### src/rtl/perf_scan_ctrl_pkg.sv
// Shared types and widths for the perf counter scan controller.
package perf_scan_ctrl_pkg;

  localparam int PERF_ADDR_W = 8;
  localparam int PERF_DATA_W = 32;

  typedef enum logic [2:0] {
    IDLE,
    REQ,
    WAIT,
    EMIT,
    DONE
  } scan_state_t;

  typedef struct packed {
    logic [PERF_ADDR_W-1:0] addr;
    logic [PERF_DATA_W-1:0] data;
    logic                   timeout;
  } perf_rec_t;

endpackage

### src/rtl/perf_scan_ctrl_if.sv
// perf counter bus: one master strobes an address, slaves answer with ack/data
// (data is OR-combined, so idle slaves drive zero) or hold off with stall.
interface perf_scan_ctrl_if;
  import perf_scan_ctrl_pkg::*;

  logic [PERF_ADDR_W-1:0] addr;
  logic                   stb;
  logic                   ack;
  logic                   stall;
  logic [PERF_DATA_W-1:0] data;

  modport master (output addr, output stb, input ack, input data, input stall);
  modport slave  (input addr, input stb, output ack, output data, output stall);
endinterface

### src/rtl/perf_scan_ctrl_timer.sv
// Read timeout down-counter: load TIMEOUT-1 when a read is issued, count while
// waiting, expired once the count reaches zero.
module perf_scan_ctrl_timer #(
  parameter int TIMEOUT = 8
) (
  input  logic i_clk,
  input  logic i_reset,
  input  logic i_load,
  input  logic i_count,
  output logic o_expired
);
  localparam int CNT_W = $clog2(TIMEOUT);

  logic [CNT_W-1:0] cnt_q, cnt_d;

  // Next count: load takes priority, decrement saturates at zero.
  always_comb begin
    cnt_d = cnt_q;
    if (i_load) begin
      cnt_d = CNT_W'(TIMEOUT - 1);
    end else if (i_count && (cnt_q != '0)) begin
      cnt_d = cnt_q - 1'b1;
    end
  end

  // Count register.
  always_ff @(posedge i_clk) begin
    if (i_reset) cnt_q <= '0;
    else         cnt_q <= cnt_d;
  end

  assign o_expired = (cnt_q == '0);
endmodule

### src/rtl/perf_scan_ctrl.sv
// Scans perf counters BASE_ADDR..BASE_ADDR+N_COUNTERS-1 one read at a time and
// streams {addr, data, timeout} records on a valid/ready port.
// Optional build macro PERF_SCAN_DELTA_EN: report cur - prev per counter
// instead of the raw value.
//
// state | meaning
// IDLE  | waiting for i_start
// REQ   | stb asserted with current address, held while slave stalls
// WAIT  | waiting for ack, abandoned after TIMEOUT cycles
// EMIT  | record valid, held until the sink accepts it
// DONE  | one-cycle completion pulse
module perf_scan_ctrl
  import perf_scan_ctrl_pkg::*;
#(
  parameter int N_COUNTERS = 16,
  parameter int BASE_ADDR  = 0,
  parameter int TIMEOUT    = 8
) (
  input  logic                   i_clk,
  input  logic                   i_reset,
  input  logic                   i_start,
  output logic                   o_busy,
  output logic                   o_done,
  output logic                   o_valid,
  input  logic                   i_ready,
  output logic [PERF_ADDR_W-1:0] o_addr,
  output logic [PERF_DATA_W-1:0] o_data,
  output logic                   o_timeout,
  perf_scan_ctrl_if.master       perf
);
  localparam int IDX_W = (N_COUNTERS > 1) ? $clog2(N_COUNTERS) : 1;
  localparam logic [IDX_W-1:0] LAST_IDX = IDX_W'(N_COUNTERS - 1);

  if ((BASE_ADDR + N_COUNTERS > 256) || (N_COUNTERS < 1) || (TIMEOUT < 2)) begin : g_param_err
    $error("perf_scan_ctrl: BASE_ADDR+N_COUNTERS must be <= 256, N_COUNTERS >= 1, TIMEOUT >= 2");
  end

  scan_state_t            state_q, state_d;
  logic [IDX_W-1:0]       idx_q, idx_d;
  perf_rec_t              rec_q, rec_d;
  logic [PERF_ADDR_W-1:0] req_addr;
  logic [PERF_DATA_W-1:0] cap_data;
  logic                   tmr_load, tmr_count, tmr_expired;

  assign req_addr = PERF_ADDR_W'(BASE_ADDR) + PERF_ADDR_W'(idx_q);

  perf_scan_ctrl_timer #(.TIMEOUT(TIMEOUT)) u_timer (
    .i_clk     (i_clk),
    .i_reset   (i_reset),
    .i_load    (tmr_load),
    .i_count   (tmr_count),
    .o_expired (tmr_expired)
  );

`ifdef PERF_SCAN_DELTA_EN
  logic [PERF_DATA_W-1:0] prev_q [N_COUNTERS];
  logic [PERF_DATA_W-1:0] cur_q, cur_d;

  assign cap_data = perf.data - prev_q[idx_q];

  // Raw value of the acked read, kept to become the next baseline.
  always_comb begin
    cur_d = cur_q;
    if ((state_q == WAIT) && perf.ack) cur_d = perf.data;
  end

  // Baseline per counter; only acked records move it.
  always_ff @(posedge i_clk) begin
    if (i_reset) begin
      cur_q <= '0;
      for (int i = 0; i < N_COUNTERS; i++) prev_q[i] <= '0;
    end else begin
      cur_q <= cur_d;
      if ((state_q == EMIT) && i_ready && !rec_q.timeout) prev_q[idx_q] <= cur_q;
    end
  end
`else
  assign cap_data = perf.data;
`endif

  // Next-state, bus drive and stream outputs.
  always_comb begin
    state_d   = state_q;
    idx_d     = idx_q;
    rec_d     = rec_q;
    tmr_load  = 1'b0;
    tmr_count = 1'b0;
    perf.stb  = 1'b0;
    perf.addr = '0;
    o_valid   = 1'b0;
    o_done    = 1'b0;
    o_busy    = (state_q != IDLE);
    case (state_q)
      IDLE: begin
        if (i_start) begin
          idx_d   = '0;
          state_d = REQ;
        end
      end
      REQ: begin
        perf.stb  = 1'b1;
        perf.addr = req_addr;
        if (!perf.stall) begin
          tmr_load = 1'b1;
          state_d  = WAIT;
        end
      end
      WAIT: begin
        if (perf.ack) begin
          rec_d   = '{addr: req_addr, data: cap_data, timeout: 1'b0};
          state_d = EMIT;
        end else if (tmr_expired) begin
          rec_d   = '{addr: req_addr, data: '0, timeout: 1'b1};
          state_d = EMIT;
        end else begin
          tmr_count = 1'b1;
        end
      end
      EMIT: begin
        o_valid = 1'b1;
        if (i_ready) begin
          if (idx_q == LAST_IDX) begin
            state_d = DONE;
          end else begin
            idx_d   = idx_q + 1'b1;
            state_d = REQ;
          end
        end
      end
      DONE: begin
        o_done  = 1'b1;
        state_d = IDLE;
      end
      default: state_d = IDLE;
    endcase
  end

  // State, index and record registers.
  always_ff @(posedge i_clk) begin
    if (i_reset) begin
      state_q <= IDLE;
      idx_q   <= '0;
      rec_q   <= '0;
    end else begin
      state_q <= state_d;
      idx_q   <= idx_d;
      rec_q   <= rec_d;
    end
  end

  assign o_addr    = rec_q.addr;
  assign o_data    = rec_q.data;
  assign o_timeout = rec_q.timeout;
endmodule

### src/flat_wrapper.sv
// flat-port wrapper written by rule: the top's interface ports become plain ports
module perf_scan_ctrl_flat import perf_scan_ctrl_pkg::*;
#(
  parameter int N_COUNTERS = 16,
  parameter int BASE_ADDR  = 0,
  parameter int TIMEOUT    = 8
)
  (i_clk, i_reset, i_start, o_busy, o_done, o_valid, i_ready, o_addr, o_data, o_timeout, perf_addr, perf_stb, perf_ack, perf_data, perf_stall);
  perf_scan_ctrl_if perf_i ();
  input  logic i_clk;
  input  logic i_reset;
  input  logic i_start;
  output logic o_busy;
  output logic o_done;
  output logic o_valid;
  input  logic i_ready;
  output logic [PERF_ADDR_W-1:0] o_addr;
  output logic [PERF_DATA_W-1:0] o_data;
  output logic o_timeout;
  output wire logic [$bits(perf_i.addr)-1:0] perf_addr;
  output wire logic [$bits(perf_i.stb)-1:0] perf_stb;
  input wire logic [$bits(perf_i.ack)-1:0] perf_ack;
  input wire logic [$bits(perf_i.data)-1:0] perf_data;
  input wire logic [$bits(perf_i.stall)-1:0] perf_stall;
  assign perf_addr = perf_i.addr;
  assign perf_stb = perf_i.stb;
  assign perf_i.ack = perf_ack;
  assign perf_i.data = perf_data;
  assign perf_i.stall = perf_stall;
  perf_scan_ctrl #(.N_COUNTERS(N_COUNTERS), .BASE_ADDR(BASE_ADDR), .TIMEOUT(TIMEOUT)) u_core (.i_clk(i_clk), .i_reset(i_reset), .i_start(i_start), .o_busy(o_busy), .o_done(o_done), .o_valid(o_valid), .i_ready(i_ready), .o_addr(o_addr), .o_data(o_data), .o_timeout(o_timeout), .perf(perf_i));
endmodule
### config.mk
export PLATFORM = ihp-sg13g2
export DESIGN_NAME = perf_scan_ctrl_flat
export DESIGN_NICKNAME = d
export VERILOG_FILES = /design/src/rtl/perf_scan_ctrl_pkg.sv /design/src/rtl/perf_scan_ctrl_if.sv /design/src/rtl/perf_scan_ctrl_timer.sv /design/src/rtl/perf_scan_ctrl.sv /design/src/flat_wrapper.sv
export SDC_FILE = /design/constraint.sdc
export NUM_CORES = 1
export LEC_CHECK = 0
export ABC_AREA = 1
export BUFFER_PORTS_ARGS = -buffer_cell sg13g2_buf_2
export CAP_MARGIN = 40
export CORE_UTILIZATION = 53
export CTS_CLUSTER_SIZE = 8
export DETAILED_ROUTE_END_ITERATION = 10
export GPL_TIMING_DRIVEN = 0
export PLACE_DENSITY_LB_ADDON = 0.25
export SYNTH_ARGS = -nofsm -noshare
export SYNTH_HDL_FRONTEND = slang
export SYNTH_HIERARCHICAL = 1
export SYNTH_SLANG_ARGS = --single-unit
### constraint.sdc
create_clock -name i_clk -period 1.9 [get_ports i_clk]
set_clock_uncertainty 0.15 [all_clocks]
set_input_delay 0.095 -clock i_clk [delete_from_list [all_inputs] [get_ports i_clk]]
set_output_delay 0.095 -clock i_clk [all_outputs]
set_load 0.01 [all_outputs]
---- Word-level counts from Yosys, hierarchy flattened ----
Index checks and enable logic that the tools add are counted.
word-level totals
  register bits after elaboration ......... 51
  bits in latches ......................... 0
  bits in writable memories ............... 0
  bits in read-only memories .............. 0
  bits of input ports ..................... 38
  output and inout port bits .............. 53
  logic and storage cells ................. 53
  memories ................................ 0
operators by class
  add/subtract/negate cells ............... 2
  multiply operators ...................... 0
  divide/modulo/power cells ............... 0
  magnitude comparators ................... 0
  equal/unequal tests ..................... 10
  shifts and indexed selects .............. 0
  multiplexer cells ....................... 24
  bitwise gates (word level) .............. 0
  reductions and logical operators ........ 11
operators with widths
  cell                                                                      count
  41-bit 2-to-1 mux                                                         2
  3-bit 2-to-1 mux                                                          8
  4-bit 2-to-1 mux                                                          4
  3-bit one-hot mux with 4 select lines                                     1
  1-bit 2-to-1 mux                                                          8
  2-bit inequality test (second input constant)                             4
  4-bit one-hot mux with 2 select lines                                     1
  4-bit AND reduction                                                       2
  3-bit by 2-bit == test with 1-bit output (second input constant)          2
  3-bit zero test                                                           2
  2-bit nonzero test                                                        3
  3-bit nonzero test                                                        2
  4-bit by 1-bit adder with 4-bit output (second input constant)            1
  4-bit == test (second input constant)                                     1
  3-bit by 1-bit == test with 1-bit output (second input constant)          1
  3-bit == test (second input constant)                                     1
  3-bit by 2-bit inequality test with 1-bit output (second input constant)  1
  3-bit by 1-bit subtractor with 3-bit output (second input constant)       1
  2-bit AND reduction                                                       1
  1-bit logical AND                                                         1

---- Depth between registers and ports, before layout ----
Gate-level depths: netlist of run 1.
  depth in word-level cells ............... 7
  mapped depth ............................ 8
  mapped depth without buffers ............ 8

---- Cells and area by module ----
Netlist of run 1, hierarchy kept.
modules (own cells, without submodules)
  module                times used  cells an instance  area an instance (um^2)  sequential area each (um^2)
  perf_scan_ctrl        1           204                3613.1                   2155.5
  perf_scan_ctrl_timer  1           23                 312.1                    147.0

---- Worst setup path before layout of run 1 ----
Ideal clock, no wire load.
  path kind ............................... reg2reg
  start ................................... reg u_core.state_q[1]
  end ..................................... reg u_core.idx_q[0]
  data arrival time ....................... 0.783 ns
  required time ........................... 1.624 ns
  slack ................................... 0.841 ns
  cell stages (with the launch flop) ...... 7
  cells stage by stage .................... dfrbpq_1 nand3_1 inv_2 nand2_2 nand2_2 nand3_1 a21oi_1
on the way
  word-level cells in the longest chain between the ends .. 3
  elaborated cells between the ends (all ways) .. 8
  those cells by class .................... 4 x eq/ne; 1 x mux; 3 x reduce/logical
RTL lines
  what                                                                                RTL line               source
  start: declaration                                                                  perf_scan_ctrl.sv:38   scan_state_t state_q, state_d;
  start signal: assignment                                                            perf_scan_ctrl.sv:145  state_q <= state_d;
  3-bit by 2-bit == test with 1-bit output / 3-bit zero test (equally long branches)  perf_scan_ctrl.sv:93   case (state_q)
  2-bit inequality test (no line) / 2-bit nonzero test (equally long branches)        -
  4-bit AND reduction (no line)                                                       -
  end signal: assignment                                                              perf_scan_ctrl.sv:146  idx_q <= idx_d;
  end: declaration                                                                    perf_scan_ctrl.sv:39   logic [IDX_W-1:0] idx_q, idx_d;
Parallel ways exist; a longest one is shown, timed or not.
A chain may end at the register's enable or synchronous reset.

---- Worst setup path in the final report of run 1 ----
  start ................................... reg u_core.state_q[2]
  end ..................................... reg u_core.u_timer.cnt_q[2]
on the way
  word-level cells in the longest chain between the ends .. 4
  elaborated cells between the ends (all ways) .. 7
  those cells by class .................... 2 x eq/ne; 3 x mux; 2 x reduce/logical
RTL lines
  what                                      RTL line                    source
  3-bit by 2-bit == test with 1-bit output  perf_scan_ctrl.sv:93
  1-bit 2-to-1 mux                          perf_scan_ctrl.sv:93
  net u_core.tmr_count                      perf_scan_ctrl.sv:43        logic tmr_load, tmr_count, tmr_expired;
  1-bit logical AND                         perf_scan_ctrl_timer.sv:21  end else if (i_count && (cnt_q != '0)) begin
  2-bit nonzero test (no line)              -
  end signal: assignment                    perf_scan_ctrl_timer.sv:29  else cnt_q <= cnt_d;
  end: declaration                          perf_scan_ctrl_timer.sv:14  logic [CNT_W-1:0] cnt_q, cnt_d;
The timed path passes the listed nets, and every way through them passes these cells.

==> results of run 1 <==
power by group:
group	total (mW)	internal, mW	switching [mW]
combinational	0.747	0.333	0.414
clock	0.375	0.176	0.199
sequential	1.60	1.54	0.0651
sequential cells by signal, indices dropped and copies added (netlist names):
register,flops
u_core/idx_q,4
u_core/o_addr,4
u_core/o_data,32
u_core/o_timeout,1
u_core/state_q,3
u_core/u_timer/cnt_q,3
final cells by class:
cell class                      instances  area (µm²)
Buffer                                 19         205
Clock inverter                          1        5.44
Timing Repair Buffer                  129        1400
Multi-Input combinational cell        142        1300
Tie cell                               55         399
Clock buffer                            9         131
Fill cell                             283        1260
Sequential cell                        47        2300
Inverter                               16        96.2
Yosys cell counts (5+ instances only):
| cell | count | area share, % |
|---|---|---|
| nor2_2 | 5 | 1.4 |
| a22oi_1 | 32 | 8.8 |
| o21ai_1 | 5 | 1.2 |
| nand2_2 | 10 | 2.8 |
| inv_1 | 13 | 1.8 |
| nor2b_1 | 5 | 1.2 |
| nand3_1 | 6 | 1.4 |
| buf_1 | 12 | 2.2 |
| nand2_1 | 9 | 1.7 |
| a21oi_1 | 13 | 3.0 |
| nor2_1 | 45 | 8.3 |
| dfrbpq_1 | 47 | 59 |
layer usage:
metal	track usage [%]	vias up
Metal2	25.7	942
Metal3	11.9	63
Metal5	0	-
Metal4	0	0
Metal1	-	1122
critical path: stages, from the launching register on:
cell           delay [ns]
dfrbpq_1             0.23
nor2_2               0.11
nand2_2              0.09
nor2_1               0.18
nand2_2              0.11
nand2_1              0.04
a21oi_1              0.05
dlygate4sd3_1        0.38
kinds of logic (layout without fill, tap and decap cells):
| logic type | Yosys count | in the layout | share of synthesized area [%] |
|---|---|---|---|
| flops | 47 | 47 | 58.7 |
| xor+xnor | 1 | 1 | 0.370 |
| compound gates | 51 | 51 | 13.3 |
| buf+inv | 35 | 174 | 7.67 |
| simple gates | 90 | 90 | 19.4 |
| other cells | 3 | 55 | 0.555 |
repair_timing:
item	CTS	global route
resized for setup	0	0
hold buffers	35	0
setup buffers	0	0
hold endpoints to repair	37	0
endpoints found under the setup margin	0	0
worst min path at each step:
stage,cells past startpoint,endpoint,slack [ns],from
detailed placement,2,u_core/u_timer/cnt_q[2],0.13,i_reset
CTS,5,u_core/idx_q[3],0.002,i_ready
global placement,2,u_core/u_timer/cnt_q[0],0.12,i_reset
global route,5,u_core/idx_q[3],0.02,i_ready
finish,5,u_core/idx_q[3],0.006,i_ready
floorplan,1,u_core/u_timer/cnt_q[2],-0.002,i_reset
==> PnR_summary.wiki, run 1 <==
{| class="wikitable"
! Metric !! Value
|-
| Result of the run || finished clean
|-
| Tmin final || roughly 1.5 ns
|-
| Relative slew slack || between 80% and 90%
|-
| Total routing resource utilization after global routing || approximately 9.0%
|-
| Buffers added on ports || between 80 and 90
|-
| Number of endpoints with negative hold slack in the final report || 0
|-
| Synthesis-to-layout area growth || 48.8%
|-
| R2r startpoint || u_core/state_q[2]
|-
| Number of cells on the worst reg-to-reg path || 7
|-
| Capturing element type of the critical path || flip-flop
|-
| Share of final-layout standard cells stronger than drive strength 1 || 28.2%
|-
| Worst min-delay path class || primary input to flip-flop
|-
| Post-synthesis instance area || 0.00393 mm²
|-
| Final total power || roughly 2.7 mW
|-
| Final clock period utilization by the worst path || 76.4%
|-
| Max-fanout violation count || 0
|-
| Clock edge transition at the registers on the reported setup and hold paths || ~0.050 ns
|-
| Initial DRC count || between 100 and 150
|-
| Detailed-routing iteration count for the pre-antenna-repair pass || 4
|-
| Length of routed Metal3 wiring || around 3500 µm
|-
| Setup Viol. Count Final || 0
|-
| Final weighted congestion in routability-driven placement || ~0.52
|-
| Most common library cell in the layout ignoring fill and taps || buf_2
|-
| Number of primary I/O pins || 91
|-
| Finished Core Util || between 80% and 90%
|-
| Yosys reg bits || 47
|-
| Setup slack of the most critical reg-to-reg path || 0.45 ns
|-
| Total placed cells including tap cells || about 370
|-
| Height of the die || between 100 and 150 µm
|-
| Endpoint arrival time on the critical path || between 1 and 1.5 ns
|-
| Vias per inst || 5.09
|-
| Critical path peak fanout || 4
|-
| Initial antenna violation count || 0
|-
| Slew Viols, Final || 0
|-
| Count of cell types in the netlist || 27
|-
| Gate count of the mapped netlist || approximately 230
|-
| Number of remaining DRC errors || 0
|-
| Die ar. || approximately 0.015 mm²
|-
| Worst setup path end || u_core/u_timer/cnt_q[2]
|-
| Total of warnings raised by yosys || 5
|-
| Largest net degree at the start of global routing || 9
|-
| First-pass GRT wire length || around 14000 µm
|-
| Horizontal die dimension || ~120 µm
|-
| Worst setup slack after layout || around 0.45 ns
|-
| Clock tree from TritonCTS || built
|-
| Setup total negative slack || 0 ns
|-
| Clock tree buffer depth || 2
|-
| Final cell count without fillers || 418
|-
| Startpoint type of the worst setup path || flip-flop
|-
| Most frequent cells in the layout || buf_2, dfrbpq_1, tiehi
|-
| Worst flop-to-flop path endpoint || u_core/u_timer/cnt_q[2]
|-
| Tightest hold margin || 0.00624 ns
|-
| Well-tap cell count || 0
|-
| Residual overflow from global routing || 0
|-
| Area of the core || slightly above 0.007 mm²
|-
| Number of CTS-inserted buffers || 9
|-
| Setup repair after global routing missed its margin || no
|-
| Required time of the critical path || 1.86 ns
|-
| Final design area excluding fillers || between 0.005 and 0.006 mm²
|-
| Max Clk Rate || a little under 700 MHz
|-
| Initial Utilization || 55.3%
|-
| Max-capacitance violation count || 0
|-
| Top Layer Used || Metal4
|-
| H-tree lvl count || 3
|-
| Vias in the first global route || between 2000 and 2500
|-
| Post-place setup slack || between 0.5 and 0.6 ns
|-
| Average instance area after synthesis || between 15 and 20 µm²
|-
| Routed length on Metal4 || ~290 µm
|-
| Start-to-end type of the worst setup path || flip-flop to flip-flop
|-
| TritonCTS Sinks || 47
|-
| Pwr per Cell Area || between 400 and 500 mW/mm²
|-
| Ant. Diodes || 0
|-
| Critical path startpoint || u_core/state_q[2]
|-
| Dpl cell area || a little over 0.005 mm²
|-
| Clock insertion delay at the later pin of the skew report || 0.22 ns
|-
| Seq/Total Area, Yosys || 58.7%
|-
| Half-perimeter wire length after detailed placement || 6900 µm
|-
| Max rail drop VDD || between 3 and 4 mV
|-
| Leakage power summed over all cells || about 120 nW
|-
| Via total after detailed routing || ~2100
|-
| Actual slew at the worst max-slew pin || between 0.3 and 0.4 ns
|-
| Final routed wire length divided by cell count || roughly 23 µm
|-
| Metal2 wire length || about 5600 µm
|-
| Clock Tree Root || buf_4
|-
| WL final || ~9400 µm
|-
| Number of nets in the layout || roughly 460
|-
| Antenna violation net count after detailed routing || 0
|-
| Commonest register cell after synthesis || dfrbpq_1
|-
| Number of standard-cell rows in the floorplan || 22
|}
Note: power is estimated with default switching activity, not from simulation.
==> run 2: changes to the inputs <==
--- a/config.mk
+++ b/config.mk
@@ -8,7 +8,7 @@
 export ABC_AREA = 1
 export BUFFER_PORTS_ARGS = -buffer_cell sg13g2_buf_2
 export CAP_MARGIN = 40
-export CORE_UTILIZATION = 53
+export CORE_UTILIZATION = 50
 export CTS_CLUSTER_SIZE = 8
 export DETAILED_ROUTE_END_ITERATION = 10
 export GPL_TIMING_DRIVEN = 0
==> constraint.sdc (replaced) <==
create_clock -name i_clk -period 1.5 [get_ports i_clk]
set_clock_uncertainty 0.15 [all_clocks]
set_input_delay 0.075 -clock i_clk [delete_from_list [all_inputs] [get_ports i_clk]]
set_output_delay 0.075 -clock i_clk [all_outputs]
set_load 0.01 [all_outputs]
==> PnR_summary.wiki, run 2 (synthesis results as in run 1) <==
{| class="wikitable"
! Metric !! Value
|-
| Sequence of cells on the critical path || nor2_2, nand2_2, nor2_2, nand2_2, nand2_1, a21oi_1, dlygate4sd3_1
|-
| Capturing element type of the critical path || flip-flop
|-
| Total routing resource utilization after global routing || ~8.4%
|-
| Via total after detailed routing || between 2000 and 2500
|-
| Initial DRC count || roughly 130
|-
| Largest net degree at the start of global routing || 9
|-
| Crit path max-delay cell type || dlygate4sd3_1
|-
| Clock insertion delay at the later pin of the skew report || roughly 0.23 ns
|-
| Buffers added on ports || 82
|-
| TritonCTS Sinks || 47
|-
| Horizontal die dimension || between 100 and 150 µm
|-
| R2r startpoint || u_core/state_q[2]
|-
| Proportion of power drawn by the clock network || 13.8%
|-
| Start-to-end type of the worst setup path || flip-flop to flip-flop
|-
| Worst setup slack after layout || 0.105 ns
|-
| Height of the die || between 100 and 150 µm
|-
| Routed length on Metal4 || between 150 and 200 µm
|-
| Required time of the critical path || about 1.5 ns
|-
| Clock tree buffer depth || 2
|-
| Length of routed Metal3 wiring || about 3300 µm
|-
| Initial antenna violation count || 0
|-
| Final design area excluding fillers || between 0.005 and 0.006 mm²
|-
| Metal2 wire length || 5720 µm
|-
| Largest register FFs || 32
|-
| Pwr per Cell Area || between 500 and 600 mW/mm²
|-
| Antenna violation net count after detailed routing || 0
|-
| Critical path startpoint || u_core/state_q[2]
|-
| Share of final-layout standard cells stronger than drive strength 1 || roughly 29%
|-
| WL final || roughly 9200 µm
|-
| Max-capacitance violation count || 0
|-
| Clock Tree Root || buf_4
|-
| Dpl cell area || slightly above 0.005 mm²
|-
| Max rail drop VDD || about 4 mV
|-
| Vias per inst || about 5.0
|-
| Final routed wire length divided by cell count || 22.0 µm
|-
| Most frequent cells in the layout || buf_2, dfrbpq_1, tiehi
|-
| Metal3 Usage GRT || roughly a tenth
|-
| Number of primary I/O pins || between 90 and 100
|-
| Area of the core || 0.00768 mm²
|-
| Setup Viol. Count Final || 0
|-
| Cell Int Power || around 2.6 mW
|-
| Max-fanout violation count || 0
|-
| Longest individual stage delay on the worst path || approximately 0.38 ns
|-
| Relative slew slack || between 80 and 90%
|-
| Leakage power summed over all cells || between 150 and 200 nW
|-
| H-tree lvl count || 3
|-
| Critical path peak fanout || 4
|-
| Number of remaining DRC errors || 0
|-
| Sequential share of power || slightly below 60%
|-
| Final clock period utilization by the worst path || 93.0%
|-
| Result of the run || finished clean
|-
| Clock edge transition at the registers on the reported setup and hold paths || 0.05 ns
|-
| Tmin final || around 1.4 ns
|-
| Synthesis-to-layout area growth || 49.9%
|-
| Portion of total power attributed to combinational logic || between 20 and 30%
|-
| Die ar. || 0.0153 mm²
|-
| Max Clk Rate || 717 MHz
|-
| Detailed-routing iteration count for the pre-antenna-repair pass || 4
|-
| Worst min-delay path class || primary input to flip-flop
|-
| Min-Delay Startpoint || i_start
|-
| Number of endpoints with negative hold slack in the final report || 0
|-
| Ant. Diodes || 0
|-
| Switching power share of the total || between 20 and 25%
|-
| Post-place setup slack || 0.149 ns
|-
| Switching pwr || 0.862 mW
|-
| Actual slew at the worst max-slew pin || approximately 0.3 ns
|-
| Vias in the first global route || 2130
|-
| Clock tree from TritonCTS || built
|-
| Number of standard-cell rows in the floorplan || 23
|-
| Number of nets in the layout || 460
|-
| Metal2 usage || 25.2%
|-
| Startpoint type of the worst setup path || flip-flop
|-
| Endpoint arrival time on the critical path || around 1.4 ns
|-
| Final weighted congestion in routability-driven placement || approximately 0.54
|-
| Busiest layer in global routing || Metal2
|-
| Slew Viols, Final || 0
|-
| Well-tap cell count || 0
|-
| Initial Utilization || roughly 50%
|-
| Residual overflow from global routing || 0
|-
| Most common library cell in the layout ignoring fill and taps || buf_2
|-
| First-pass GRT wire length || 14400 µm
|-
| Number of CTS-inserted buffers || 9
|-
| Half-perimeter wire length after detailed placement || 6570 µm
|-
| Metal4 usage || 0%
|-
| Setup total negative slack || 0 ns
|}
-- run 2: cell types whose count changed in the layout (fill, tap and decap cells not counted), sizes merged --
cell	delta
buf	+3
-- run 2: worst max-delay path, delay by kind of cell, from the launching register on --
| family | cells | cell delay [ns] |
|---|---|---|
| and+or+nand+nor | 5 | 0.47 |
| buffers and inverters | 1 | 0.38 |
| DFF | 1 | 0.22 |
| AOI/OAI and AO/OA | 1 | 0.06 |
-- run 2: path summary, 6_finish.rpt --
check / to / slack [ns] / cells after the start
worst min-delay path: u_core/idx_q[3] / 0.03 / 6
worst max register to register: u_core/u_timer/cnt_q[2] / 0.11 / 7
worst min register to register: u_core/o_addr[0] / 0.14 / 2
worst max-delay path: u_core/u_timer/cnt_q[2] / 0.11 / 7
-- run 2: power by group through the flow --
stage / registers, mW / logic, mW / clock network, mW
global route: 2.04 / 1.07 / 0.541
detailed placement: 2.05 / 0.862 / 0
finish: 2.03 / 0.964 / 0.480
CTS: 2.03 / 0.926 / 0.497
floorplan: 2.06 / 0.522 / 0
global placement: 2.04 / 0.819 / 0
-- run 2: layout make-up --
class	instances	area, µm²
clock inverter	1	5.44
clock buffer	9	131
fill	350	1790
inverter	16	98.0
timing repair buffer	132	1440
multi-input combinational	142	1300
buffer	19	205
sequential	47	2300
tie	55	399
-- run 2: repair_timing --
action	in CTS	in global routing
hold endpoints to repair	40	0
hold buffers	35	0
gates resized for setup	0	2
setup buffers	0	3
setup endpoints to repair	0	3
-- run 2: layer usage --
metal | vias up | share of wire [%]
Metal1 | 1125 | -
Metal2 | 935 | 62
Metal3 | 52 | 36
Metal4 | 2 | 2.2
Metal5 | - | 0.054
-- run 2: stage by stage --
stage                     power [mW]  instances  utilization, %  hold slack (ns)
after floorplan                 2.58        279               -          -0.0223
after global placement          2.86        361            65.7            0.101
after detailed placement        2.91        373            66.9            0.107
after CTS                       3.45        418            76.1           0.0208
after global routing            3.65        421            76.7           0.0299
final                           3.47        421            76.7           0.0282
